==> config.mk <==
export PLATFORM = asap7
export DESIGN_NAME = fifo_to_out_fm_ram
export DESIGN_NICKNAME = d
export VERILOG_FILES = /design/src/rtl/out_fm_pkg.sv /design/src/rtl/nest3_counter.sv /design/src/rtl/fifo_to_out_fm_ram.sv
export SDC_FILE = /design/constraint.sdc
export NUM_CORES = 1
export LEC_CHECK = 0
export BUFFER_PORTS_ARGS = -buffer_cell BUFx2_ASAP7_75t_R
export CORE_MARGIN = 1.2
export CORE_UTILIZATION = 50
export CORNER = WC
export DETAILED_ROUTE_END_ITERATION = 10
export GPL_ROUTABILITY_DRIVEN = 0
export PLACE_DENSITY = 0.67
export SLEW_MARGIN = 0
export SYNTH_ARGS = -nofsm -noshare
export SYNTH_HDL_FRONTEND = slang
export SYNTH_HIERARCHICAL = 1
export SYNTH_MINIMUM_KEEP_SIZE = 0
export SYNTH_SLANG_ARGS = --single-unit
==> constraint.sdc <==
# times in ps, capacitances in fF
create_clock -name clk -period 3710 [get_ports clk]
set_input_delay 1113 -clock clk [delete_from_list [all_inputs] [get_ports clk]]
set_output_delay 1113 -clock clk [all_outputs]
set_load 5 [all_outputs]
==> src/rtl/out_fm_pkg.sv <==
// Shared types and constants for the out_fm write-back mover.
// Optional feature macro used by this block: OUT_FM_RELU_EN.
package out_fm_pkg;

  // Default geometry; the top exposes these as overridable parameters.
  localparam int unsigned DEF_AW = 32;
  localparam int unsigned DEF_DW = 32;
  localparam int unsigned DEF_M  = 32;
  localparam int unsigned DEF_R  = 64;
  localparam int unsigned DEF_C  = 32;
  localparam int unsigned DEF_TM = 8;
  localparam int unsigned DEF_TR = 16;
  localparam int unsigned DEF_TC = 8;

  localparam int unsigned TILE_WORDS = DEF_TM * DEF_TR * DEF_TC;
  localparam int unsigned MAP_STRIDE = DEF_R * DEF_C;
  localparam int unsigned ROW_STRIDE = DEF_C;

  typedef enum logic [1:0] {
    IDLE  = 2'd0,
    RUN   = 2'd1,
    DRAIN = 2'd2,
    FIN   = 2'd3
  } state_e;

endpackage

==> src/rtl/nest3_counter.sv <==
// Three-level nested counter (n0 innermost); done_c flags the final enabled step.
module nest3_counter #(
  parameter int unsigned CW     = 32,
  parameter int unsigned N0_MAX = 8,
  parameter int unsigned N1_MAX = 16,
  parameter int unsigned N2_MAX = 8
) (
  input  logic          clk,
  input  logic          rst,
  input  logic          en,
  output logic [CW-1:0] n0,
  output logic [CW-1:0] n1,
  output logic [CW-1:0] n2,
  output logic          done_c
);

  localparam logic [CW-1:0] N0_LAST = CW'(N0_MAX - 1);
  localparam logic [CW-1:0] N1_LAST = CW'(N1_MAX - 1);
  localparam logic [CW-1:0] N2_LAST = CW'(N2_MAX - 1);

  logic n0_last, n1_last, n2_last;

  assign n0_last = (n0 == N0_LAST);
  assign n1_last = (n1 == N1_LAST);
  assign n2_last = (n2 == N2_LAST);
  assign done_c  = en && n0_last && n1_last && n2_last;

  // Step the nest on each enable; all levels wrap to 0 after the last step.
  always_ff @(posedge clk or negedge rst) begin
    if (!rst) begin
      n0 <= '0;
      n1 <= '0;
      n2 <= '0;
    end else if (en) begin
      if (n0_last) begin
        n0 <= '0;
        if (n1_last) begin
          n1 <= '0;
          n2 <= n2_last ? '0 : n2 + CW'(1);
        end else begin
          n1 <= n1 + CW'(1);
        end
      end else begin
        n0 <= n0 + CW'(1);
      end
    end
  end

endmodule

==> src/rtl/fifo_to_out_fm_ram.sv <==
// Moves one Tm x Tr x Tc output tile from the output FIFO into out_fm RAM
// (row-major [M][R][C]); padding words outside the map are popped but not written.
// Define OUT_FM_RELU_EN to clamp negative words to zero on the way to RAM.
module fifo_to_out_fm_ram
  import out_fm_pkg::*;
#(
  parameter int unsigned AW = DEF_AW,
  parameter int unsigned DW = DEF_DW,
  parameter int unsigned M  = DEF_M,
  parameter int unsigned R  = DEF_R,
  parameter int unsigned C  = DEF_C,
  parameter int unsigned Tm = DEF_TM,
  parameter int unsigned Tr = DEF_TR,
  parameter int unsigned Tc = DEF_TC
) (
  input  logic          clk,
  input  logic          rst,
  input  logic          start,
  output logic          done,
  output logic          fifo_pop,
  input  logic          fifo_empty,
  input  logic [DW-1:0] data_from_fifo,
  output logic          ram_wena,
  output logic [AW-1:0] ram_addr,
  output logic [DW-1:0] data_to_ram,
  input  logic [AW-1:0] tile_base_m,
  input  logic [AW-1:0] tile_base_row,
  input  logic [AW-1:0] tile_base_col
);

  localparam logic [AW-1:0] MAP_STR = AW'(R * C);
  localparam logic [AW-1:0] ROW_STR = AW'(C);
  localparam logic [AW-1:0] M_LIM   = AW'(M);
  localparam logic [AW-1:0] R_LIM   = AW'(R);
  localparam logic [AW-1:0] C_LIM   = AW'(C);

  state_e        state_q, state_d;
  logic          done_d;
  logic          last_pop_c;
  logic          pop_d1;
  logic [AW-1:0] bm_q, br_q, bc_q;
  logic [AW-1:0] tm, tr, tc;
  logic [AW-1:0] m_idx, r_idx, c_idx;
  logic [AW-1:0] addr_c;
  logic          legal_c;
  logic [DW-1:0] word_c;

  nest3_counter #(
    .CW    (AW),
    .N0_MAX(Tc),
    .N1_MAX(Tr),
    .N2_MAX(Tm)
  ) u_cnt (
    .clk   (clk),
    .rst   (rst),
    .en    (fifo_pop),
    .n0    (tc),
    .n1    (tr),
    .n2    (tm),
    .done_c(last_pop_c)
  );

  // State register.
  always_ff @(posedge clk or negedge rst) begin
    if (!rst) state_q <= IDLE;
    else      state_q <= state_d;
  end

  // Next-state logic; start is only honoured in IDLE.
  always_comb begin
    state_d = state_q;
    unique case (state_q)
      IDLE:    if (start) state_d = RUN;
      RUN:     if (last_pop_c) state_d = DRAIN;
      DRAIN:   state_d = FIN;
      FIN:     state_d = IDLE;
      default: state_d = IDLE;
    endcase
  end

  // FSM outputs: pop whenever running with data available; done tracks FIN.
  always_comb begin
    fifo_pop = 1'b0;
    done_d   = 1'b0;
    fifo_pop = (state_q == RUN) && !fifo_empty;
    done_d   = (state_d == FIN);
  end

  // Register done so it is a clean one-cycle pulse during FIN.
  always_ff @(posedge clk or negedge rst) begin
    if (!rst) done <= 1'b0;
    else      done <= done_d;
  end

  // Capture the tile origin when a start is accepted.
  always_ff @(posedge clk or negedge rst) begin
    if (!rst) begin
      bm_q <= '0;
      br_q <= '0;
      bc_q <= '0;
    end else if ((state_q == IDLE) && start) begin
      bm_q <= tile_base_m;
      br_q <= tile_base_row;
      bc_q <= tile_base_col;
    end
  end

  // Absolute coordinates, linear address (mod 2^AW) and in-map check.
  assign m_idx   = bm_q + tm;
  assign r_idx   = br_q + tr;
  assign c_idx   = bc_q + tc;
  assign addr_c  = m_idx * MAP_STR + r_idx * ROW_STR + c_idx;
  assign legal_c = (m_idx < M_LIM) && (r_idx < R_LIM) && (c_idx < C_LIM);

  // Write stage lines up with the FIFO's one-cycle read latency.
  always_ff @(posedge clk or negedge rst) begin
    if (!rst) begin
      ram_wena <= 1'b0;
      ram_addr <= '0;
      pop_d1   <= 1'b0;
    end else begin
      ram_wena <= fifo_pop && legal_c;
      pop_d1   <= fifo_pop;
      if (fifo_pop) ram_addr <= addr_c;
    end
  end

`ifdef OUT_FM_RELU_EN
  assign word_c = data_from_fifo[DW-1] ? '0 : data_from_fifo;
`else
  assign word_c = data_from_fifo;
`endif

  // Read data is only meaningful the cycle after a pop; hold zero otherwise.
  assign data_to_ram = pop_d1 ? word_c : '0;

endmodule

==> impl_metrics.env, run 1 <==
export IMPL_status="finished, final reports clean"
export IMPL_die_w_um=26.10
export IMPL_vdd_drop_max_uv=358.1
export IMPL_cts_setup_buffers=0
export IMPL_yosysWarningCount=33
export IMPL_pwr_share_comb_pct=60.4
export IMPL_power_switching_mw=0.1094
export IMPL_r2r_start="u_cnt/n0[0]"
export IMPL_worstPathArrival_ps=1396
export IMPL_wl_m2_um=2513
export IMPL_crit_required_ps=2597
export IMPL_seqPwrFrac_pct=22.6
export IMPL_cts_sinks=229
export IMPL_drc=0
export IMPL_drt_wl_total_um=6282
export IMPL_grt_pass1_wl_um=9643
export IMPL_postRouteAntennaNets=0
export IMPL_cts_made_buffers=16
export IMPL_grt_usage_pct=10.87
export IMPL_yosysSeqAreaShare_pct=30.90
export IMPL_num_fill_cells=3063
export IMPL_critPathLaunch="fifo_empty"
export IMPL_clkTransAtPathRegs_ps=22
export IMPL_area_delta_synth_final_pct=11.78
export IMPL_worstMarginPinSlew_ps=276.9
export IMPL_die_area_sq_um=681.4
export IMPL_drtIter0Drc=429
export IMPL_regToRegEndpoint="ram_addr[27]"
export IMPL_pin_count=199
export IMPL_fp_dieH_um=26.10
export IMPL_min_period_ps=2509
export IMPL_crit_slowest_cell="BUFx5"
export IMPL_synth_cell_area_sq_um=280.9
export IMPL_crit_type="primary input to output pin"
export IMPL_slowest_delay_ps=73
export IMPL_clk_path_buf_depth=3
export IMPL_swShare_pct=39.76
export IMPL_hp_class="flop to flop"
export IMPL_grt_overflow_total=0
export IMPL_clockPowerShare_pct=17.1
export IMPL_n_antenna_cell=0
export IMPL_path_max_fanout=46
export IMPL_start_util_pct=50.56
export IMPL_io_buffer_count=198
export IMPL_drv_slew=0
export IMPL_yosysTopAreaCellShare_pct=30.90
export IMPL_worstSetupEndpoint="fifo_pop"
export IMPL_vias=20324
export IMPL_yosys_area_share_adder_pct=5.320
export IMPL_critical_path_buf_inv_count=4
export IMPL_h_tree_depth=1
export IMPL_rr_worst_depth=25
export IMPL_synth_cell_types=50
export IMPL_async_flop_share_pct=100.0
export IMPL_r2r_setup_slack_ps=2352
export IMPL_synth_area_leaders="DFFASRHQNx1, XNOR2x2, AND2x2, AO21x1, INVx1"
export IMPL_finalNonFillerCells=2704
export IMPL_finClkSkew_ps=9.840
export IMPL_synth_common_cells="INVx1, AND2x2, XNOR2x2, DFFASRHQNx1, AO21x1"
export IMPL_cellLeakagePower_nw=3425
export IMPL_synth_comb_area_leader="simple AND/OR/NAND/NOR gates"
export IMPL_drive_above_1_share_pct=42.57
export IMPL_path_delay_family="buffers and inverters"
export IMPL_synth_area_leader_cell="DFFASRHQNx1"
export IMPL_core_sq_um=555.6
export IMPL_synth_seq_cells=229
export IMPL_postCtsHoldBufs=0
export IMPL_setup_violations=0
export IMPL_crit_chain="BUFx2, OR3x1, BUFx5, INVx2, BUFx2"
export IMPL_vias_per_cell=7.516
export IMPL_powerDensity_mw_per_mm2=876.4
export IMPL_crit_path_end_kind="output pin"
export IMPL_start_kind="primary input"
export IMPL_cap_violations=0
export IMPL_grt_pass1_vias=18509
export IMPL_cts_root_buf="BUFx8"
export IMPL_fmax_mhz=398.5
export IMPL_synth_simple_area_share_pct=23.18
export IMPL_ys_flop_type="DFFASRHQNx1"
export IMPL_synth_xor_area_share_pct=17.70
export IMPL_tritoncts="done"
export IMPL_hpwl_um=5118
export IMPL_period_share_pct=67.64
export IMPL_crit_top_cell="BUFx2"
export IMPL_grt_max_degree=73
export IMPL_netlist_instances=2112
export IMPL_final_setup_tns_ps=0
export IMPL_first_pass_iters=4
export IMPL_synth_compound_area_share_pct=16.66
export IMPL_finalNetCount=2678
export IMPL_slew_headroom_pct=13.47
export IMPL_final_hold_viol_count=0
export IMPL_yosysMostFrequentCell="INVx1"
export IMPL_pre_cts_slack_ps=1201
export IMPL_cts_resized=0
export IMPL_crit_cells=5
export IMPL_fin_ws_ps=1201
export IMPL_wl_m3_um=2994
export IMPL_wl_m4_um=570
export IMPL_p_int_mw=0.1624
export IMPL_rsz0062_at_grt="no"
export IMPL_wl_per_cell_um=2.323
export IMPL_rows=87
export IMPL_clkLatencyLatePin_ps=122
export IMPL_whs_path_depth=2
export IMPL_final_core_util_pct=56.52
export IMPL_dp_cells=2677
export IMPL_syn_area_per_cell_sq_um=0.1330
[power by group through the flow]
stage               clock network, mW  registers [mW]  logic, mW
floorplan                           0          0.0616      0.142
global placement                    0          0.0628      0.164
detailed placement                  0          0.0629      0.166
CTS                            0.0475          0.0621      0.166
global route                   0.0494          0.0626      0.174
finish                         0.0469          0.0621      0.166
[how the worst min path moves through the flow]
stage	to	slack, ps	startpoint
floorplan	ram_addr[10]	100	ram_addr[10]
finish	ram_addr[0]	102	ram_addr[0]
CTS	ram_addr[0]	103	ram_addr[0]
detailed placement	ram_addr[0]	103	ram_addr[0]
global placement	ram_addr[0]	102	ram_addr[0]
global route	ram_addr[2]	107	ram_addr[2]
[metrics by stage]
step	instance area, sq um	hold WS [ps]	power [mW]
after CTS	314.0	102.6	0.2757
after detailed placement	307.9	103.0	0.2286
after global routing	314.0	107.1	0.2856
after floorplan	290.9	100.4	0.2038
final	314.0	101.9	0.2752
after global placement	307.9	102.1	0.2270
[placed cells by master, fill, tap and decap left out, drive strengths merged, types with 64 or more instances in the layout]
cell,synthesis,final
BUF,42,226
OA21,68,68
MAJ,75,75
OR2,65,65
TIEHI,2,229
NAND2,68,68
AND2,260,260
DFFASRHQN,229,229
AO21,187,187
XNOR2,245,245
XOR2,64,64
INV,319,326
[final cells by class]
| type | instances | area [sq um] | share of cell area [%] |
|---|---|---|---|
| tie cells | 229 | 10.02 | 3.190 |
| flip-flops and latches | 229 | 86.81 | 27.64 |
| well taps | 174 | 5.074 | 1.616 |
| inverters | 319 | 14.04 | 4.471 |
| clock inverters | 7 | 0.6269 | 0.1996 |
| repair buffers | 206 | 15.32 | 4.880 |
| clock buffers | 20 | 5.540 | 1.764 |
| multi-input cells | 1520 | 176.6 | 56.24 |
[metal layers]
layer,up-vias,share of wire (%),track usage [%]
M1,7588,-,-
M2,11463,40,26.69
M3,1097,48,21.65
M4,176,9.1,2.396
M5,0,3.2,2.367
M6,0,0,0
M7,-,0,0
[registers in the layout, summed over array words and instances (netlist names)]
register,flops
br_q,32
bm_q,32
bc_q,32
u_cnt/n0,32
ram_addr,32
pop_d1,1
done,1
u_cnt/n2,32
u_cnt/n1,32
state_q,2
ram_wena,1
[tightest hold or removal path, delay by kind of cell, from the launching register on]
kind	cells	cell delay, ps
buffers and inverters	1	16
AOI/OAI and AO/OA	1	31
DFF	1	77
[logic make-up after synthesis]
| kind of cell | Yosys count |
|---|---|
| AND/OR/NAND/NOR | 685 |
| buffers and inverters | 361 |
| XOR/XNOR | 309 |
| flip-flops | 229 |
| adder cells (fa/ha/maj) | 100 |
| AO/OA/AOI/OAI | 426 |
| other | 2 |
(Power assumes the default switching activity.)
==> inputs of run 2 (changes only) <==
==> constraint.sdc (replaced) <==
# times in ps, capacitances in fF
create_clock -name clk -period 2320 [get_ports clk]
set_input_delay 696 -clock clk [delete_from_list [all_inputs] [get_ports clk]]
set_output_delay 696 -clock clk [all_outputs]
set_load 5 [all_outputs]
==> run 2 against run 1 <==
Via count barely moved. Global-route usage rose by 0.10 points. Sequential power is 59% higher. Critical endpoint unchanged.
==> impl_metrics.env, run 2 (synthesis gave the netlist of run 1 again) <==
export IMPL_status="finished, final reports clean"
export IMPL_critical_path_buf_inv_count=3
export IMPL_first_pass_iters=5
export IMPL_finalNetCount=2678
export IMPL_grt_overflow_total=0
export IMPL_grt_pass1_wl_um=9691
export IMPL_slew_headroom_pct=13.43
export IMPL_clkLatencyLatePin_ps=125
export IMPL_die_w_um=26.10
export IMPL_postRouteAntennaNets=0
export IMPL_grt_pass1_vias=18463
export IMPL_io_buffer_count=198
export IMPL_area_delta_synth_final_pct=11.99
export IMPL_r2r_start="u_cnt/n0[0]"
export IMPL_min_delay_start="ram_addr[10]"
export IMPL_grt_usage_pct=10.97
export IMPL_postCtsHoldBufs=0
export IMPL_cts_sinks=229
export IMPL_finClkSkew_ps=13.57
export IMPL_min_to="ram_addr[10]"
export IMPL_crit_top_cell="BUFx2"
export IMPL_fp_dieH_um=26.10
export IMPL_vdd_drop_max_uv=650.4
export IMPL_drc=0
export IMPL_slowest_delay_ps=64
export IMPL_dp_cells=2677
export IMPL_rows=87
export IMPL_rsz0062_at_grt="no"
export IMPL_path_max_fanout=12
export IMPL_crit_cells=4
export IMPL_period_share_pct=68.47
export IMPL_final_setup_tns_ps=0
export IMPL_whs_path_depth=2
export IMPL_num_fill_cells=3005
export IMPL_powerDensity_mw_per_mm2=1401
export IMPL_min_period_ps=1588
export IMPL_cts_made_buffers=16
export IMPL_worstPathArrival_ps=892
export IMPL_die_area_sq_um=681.4
export IMPL_hp_class="flop to flop"
export IMPL_start_util_pct=50.56
export IMPL_crit_required_ps=1624
export IMPL_worstMarginPinSlew_ps=277.0
export IMPL_vias_per_cell=7.509
export IMPL_n_antenna_cell=0
export IMPL_cellLeakagePower_nw=3429
export IMPL_start_kind="primary input"
export IMPL_cap_violations=0
export IMPL_crit_slowest_cell="BUFx2"
export IMPL_hpwl_um=5153
export IMPL_crit_type="primary input to output pin"
export IMPL_final_area_sq_um=314.6
export IMPL_drtIter0Drc=373
export IMPL_place_area_sq_um=307.8
export IMPL_core_sq_um=555.6
export IMPL_clkTransAtPathRegs_ps=26
export IMPL_clk_path_buf_depth=3
export IMPL_most_common_layout_cells="INVx1, AND2x2, XNOR2x2, DFFASRHQNx1, TIEHIx1"
export IMPL_final_core_util_pct=56.63
export IMPL_critPathLaunch="fifo_empty"
export IMPL_pre_cts_slack_ps=726.9
export IMPL_wl_per_cell_um=2.345
export IMPL_h_tree_depth=1
export IMPL_vias=20311
export IMPL_path_delay_family="buffers and inverters"
export IMPL_pin_count=199
export IMPL_finalNonFillerCells=2705
export IMPL_cts_setup_buffers=0
export IMPL_drive_above_1_share_pct=42.59
export IMPL_rr_worst_depth=25
export IMPL_crit_path_end_kind="output pin"
export IMPL_fin_ws_ps=731.5
export IMPL_tritoncts="done"
export IMPL_cts_resized=0
export IMPL_final_hold_viol_count=0
export IMPL_cts_root_buf="BUFx8"
export IMPL_drv_slew=0
export IMPL_fmax_mhz=629.5
export IMPL_drt_wl_total_um=6342
export IMPL_grt_max_degree=65
export IMPL_setup_violations=0
export IMPL_crit_chain="BUFx2, OR3x1, INVx2, BUFx2"
export IMPL_regToRegEndpoint="ram_addr[27]"
export IMPL_mostFrequentLayoutCell="INVx1"
export IMPL_r2r_setup_slack_ps=960
## run 2: cell count changes in the layout (fill, tap and decap cells not counted)
cell	before	now
BUFx10	0	3
BUFx8	7	4
BUFx3	2	4
BUFx5	4	2
INVx4	1	3
CKINVDCx10	0	1
CKINVDCx5p33	0	1
INVx3	4	3
INVx5	2	1
INVx6	1	0
## run 2: cell type report
cell class / instances / area, sq um / area share (%)
repair buffers: 206 / 15.27 / 4.852
clock inverters: 8 / 1.181 / 0.3754
clock buffers: 20 / 5.628 / 1.789
tie cells: 229 / 10.02 / 3.184
flip-flops and latches: 229 / 86.81 / 27.59
inverters: 319 / 14.04 / 4.463
multi-input cells: 1520 / 176.6 / 56.13
well taps: 174 / 5.074 / 1.613
## run 2: per-stage QoR
step / hold slack, ps / power, mW
after floorplan: 100.4 / 0.3239
after global placement: 102.0 / 0.3608
after detailed placement: 102.9 / 0.3630
after CTS: 103.5 / 0.4410
after global routing: 106.6 / 0.4567
final: 103.3 / 0.4409
## run 2: worst max-delay path by stage
stage | endpoint | slack [ps]
2_1_floorplan | fifo_pop | 672
3_3_place_gp | fifo_pop | 727
3_5_place_dp | fifo_pop | 727
4_1_cts | fifo_pop | 727
5_1_grt | fifo_pop | 724
6_report | fifo_pop | 732
## run 2: routing by layer
layer	GRT usage, %	routed length [um]	vias to the layer above
M1	-	-	7591
M2	27.09	2522	11409
M3	22.16	3060	1149
M4	2.237	579	162
M5	1.977	179	0
M6	0	0	0
M7	0	0	-
## run 2: tightest hold or removal path, delay by kind of cell, from the launching register on
family,cells,cell delay (ps)
AOI/OAI and AO/OA,1,24
DFF,1,88
and+or+nand+nor,1,17
## run 2: where the power goes
| group | switching, mW | total (mW) | internal (mW) |
|---|---|---|---|
| Combinational | 0.130 | 0.264 | 0.132 |
| Sequential | 0.0106 | 0.0988 | 0.0877 |
| Clock | 0.0360 | 0.0777 | 0.0416 |
==> inputs of run 3 (changes only) <==
--- a/config.mk
+++ b/config.mk
@@ -11,7 +11,7 @@
 export CORNER = WC
 export DETAILED_ROUTE_END_ITERATION = 10
 export GPL_ROUTABILITY_DRIVEN = 0
-export PLACE_DENSITY = 0.67
+export PLACE_DENSITY = 0.69
 export SLEW_MARGIN = 0
 export SYNTH_ARGS = -nofsm -noshare
 export SYNTH_HDL_FRONTEND = slang
==> constraint.sdc (replaced) <==
# times in ps, capacitances in fF
create_clock -name clk -period 1450 [get_ports clk]
set_input_delay 435 -clock clk [delete_from_list [all_inputs] [get_ports clk]]
set_output_delay 435 -clock clk [all_outputs]
set_load 5 [all_outputs]
==> run 3 against run 2 <==
Worst hold slack got worse by 0.94 ps. Die area did not move. Sequential power up 60%. Count of clock-buffer cells in the layout unchanged. Global-route usage about the same. Cell count is 0.11% lower. Critical path depth up 21. Routed wire length increased by 0.27%. First-iteration DRC count down 6.7%. Via count is 1.1% higher. Non-clock buffer count is the same. Largest cell class unchanged. Highest routed layer unchanged.
==> impl_metrics.env, run 3 (synthesis gave the netlist of run 1 again) <==
export IMPL_wl_per_cell_um=2.353
export IMPL_grt_max_degree=75
export IMPL_grt_pass1_vias=18548
export IMPL_worstPathArrival_ps=1436
export IMPL_period_share_pct=93.14
export IMPL_clkLatencyLatePin_ps=122
export IMPL_area_delta_synth_final_pct=11.70
export IMPL_path_max_fanout=5
export IMPL_fp_dieH_um=26.10
export IMPL_finalNonFillerCells=2702
export IMPL_vdd_drop_max_uv=957.2
export IMPL_finClkSkew_ps=12.56
export IMPL_n_antenna_cell=0
export IMPL_final_hold_viol_count=0
export IMPL_mostFrequentLayoutCell="INVx1"
export IMPL_crit_path_end_kind="flop"
export IMPL_place_area_sq_um=307.8
export IMPL_status="finished, final reports clean"
export IMPL_cts_made_buffers=15
export IMPL_drtIter0Drc=348
export IMPL_final_setup_tns_ps=0
export IMPL_most_common_layout_cells="INVx1, AND2x2, XNOR2x2, DFFASRHQNx1, TIEHIx1"
export IMPL_finalNetCount=2677
export IMPL_drive_above_1_share_pct=42.52
export IMPL_drv_slew=0
export IMPL_slew_headroom_pct=14.11
export IMPL_powerDensity_mw_per_mm2=2217
export IMPL_cts_root_buf="BUFx8"
export IMPL_hp_class="flop to flop"
export IMPL_clkTransAtPathRegs_ps=27
export IMPL_pin_count=199
export IMPL_io_buffer_count=198
export IMPL_cts_resized=0
export IMPL_r2r_setup_slack_ps=99
export IMPL_rsz0062_at_grt="no"
export IMPL_die_area_sq_um=681.4
export IMPL_grt_overflow_total=0
export IMPL_vias=20544
export IMPL_cellLeakagePower_nw=3414
export IMPL_cap_violations=0
export IMPL_worstMarginPinSlew_ps=274.8
export IMPL_drt_wl_total_um=6359
export IMPL_core_sq_um=555.6
export IMPL_tritoncts="done"
export IMPL_start_util_pct=50.56
export IMPL_h_tree_depth=1
export IMPL_postRouteAntennaNets=0
export IMPL_start_kind="flop"
export IMPL_setup_violations=0
export IMPL_num_fill_cells=2983
export IMPL_crit_type="flop to flop"
export IMPL_min_period_ps=1351
export IMPL_final_area_sq_um=313.8
export IMPL_grt_pass1_wl_um=9735
export IMPL_vias_per_cell=7.603
export IMPL_fmax_mhz=740.4
export IMPL_clk_path_buf_depth=3
export IMPL_cts_setup_buffers=0
export IMPL_dp_cells=2677
export IMPL_die_w_um=26.10
export IMPL_cts_sinks=229
export IMPL_hpwl_um=5156
export IMPL_crit_required_ps=1535
export IMPL_grt_usage_pct=10.98
export IMPL_postCtsHoldBufs=0
export IMPL_first_pass_iters=4
export IMPL_drc=0
export IMPL_rows=87
-- run 3: cell count changes in the layout (fill, tap and decap cells not counted), sizes merged --
cell     previous run  this run
INV               325       323
CKINVDC             2         1
-- run 3: layout make-up --
class / instances / area (sq um) / share of cell area, %
tie cells: 229 / 10.02 / 3.192
multi-input cells: 1520 / 176.6 / 56.28
well taps: 174 / 5.074 / 1.617
clock buffers: 20 / 5.263 / 1.677
repair buffers: 206 / 15.31 / 4.879
flip-flops and latches: 229 / 86.81 / 27.66
inverters: 319 / 14.04 / 4.474
clock inverters: 5 / 0.6853 / 0.2184
-- run 3: final timing paths --
path,depth (start not counted),from,end
worst min register to register,2,ram_addr[0],ram_addr[0]
worst min-delay path,2,ram_addr[0],ram_addr[0]
min in group asynchronous,1,rst,br_q[22]
max in group asynchronous,2,rst,u_cnt/n0[21]
worst max-delay path,25,u_cnt/n0[0],ram_addr[27]
worst max register to register,25,u_cnt/n0[0],ram_addr[27]
-- run 3: worst max-delay path, cell delays in order, from the launching register on --
cell         delay, ps
DFFASRHQNx1        107
INVx1               42
AND2x2              43
FAx1                45
INVx1               32
AO221x1             58
AND4x1              41
OA211x2             57
OR3x1               54
AO32x1              64
AO21x1              44
AO21x1              38
AND2x2              35
AO21x1              33
XNOR2x2             52
INVx1               21
FAx1               165
XNOR2x2             78
AND2x2              43
AOI21x1             21
MAJx2               37
INVx1               17
MAJx2               43
AO21x1              55
XOR2x2              60
AO21x1              27
-- run 3: routing by layer --
layer	track usage, %	routed length [um]	vias to the layer above
M1	-	-	7585
M5	2.012	174	0
M3	22.11	3046	1237
M6	0	0	0
M4	2.248	632	163
M2	27.21	2504	11559
M7	0	0	-
-- run 3: where the power goes --
group	switching, mW	internal (mW)
Sequential	0.0170	0.140
Combinational	0.210	0.211
Clock	0.0538	0.0609
Total	0.280	0.412
-- run 3: stage by stage --
stage / worst slack [ps] / hold WS (ps) / total power, mW / util, %
3_5_place_dp: 122.1 / 102.8 / 0.5800 / 55.41
3_3_place_gp: 151.0 / 102.2 / 0.5753 / 55.41
2_1_floorplan: 215.7 / 100.4 / 0.5164 / -
5_1_grt: 56.76 / 107.4 / 0.7199 / 56.48
4_1_cts: 108.3 / 103.3 / 0.6951 / 56.48
6_report: 99.41 / 102.4 / 0.6956 / 56.48
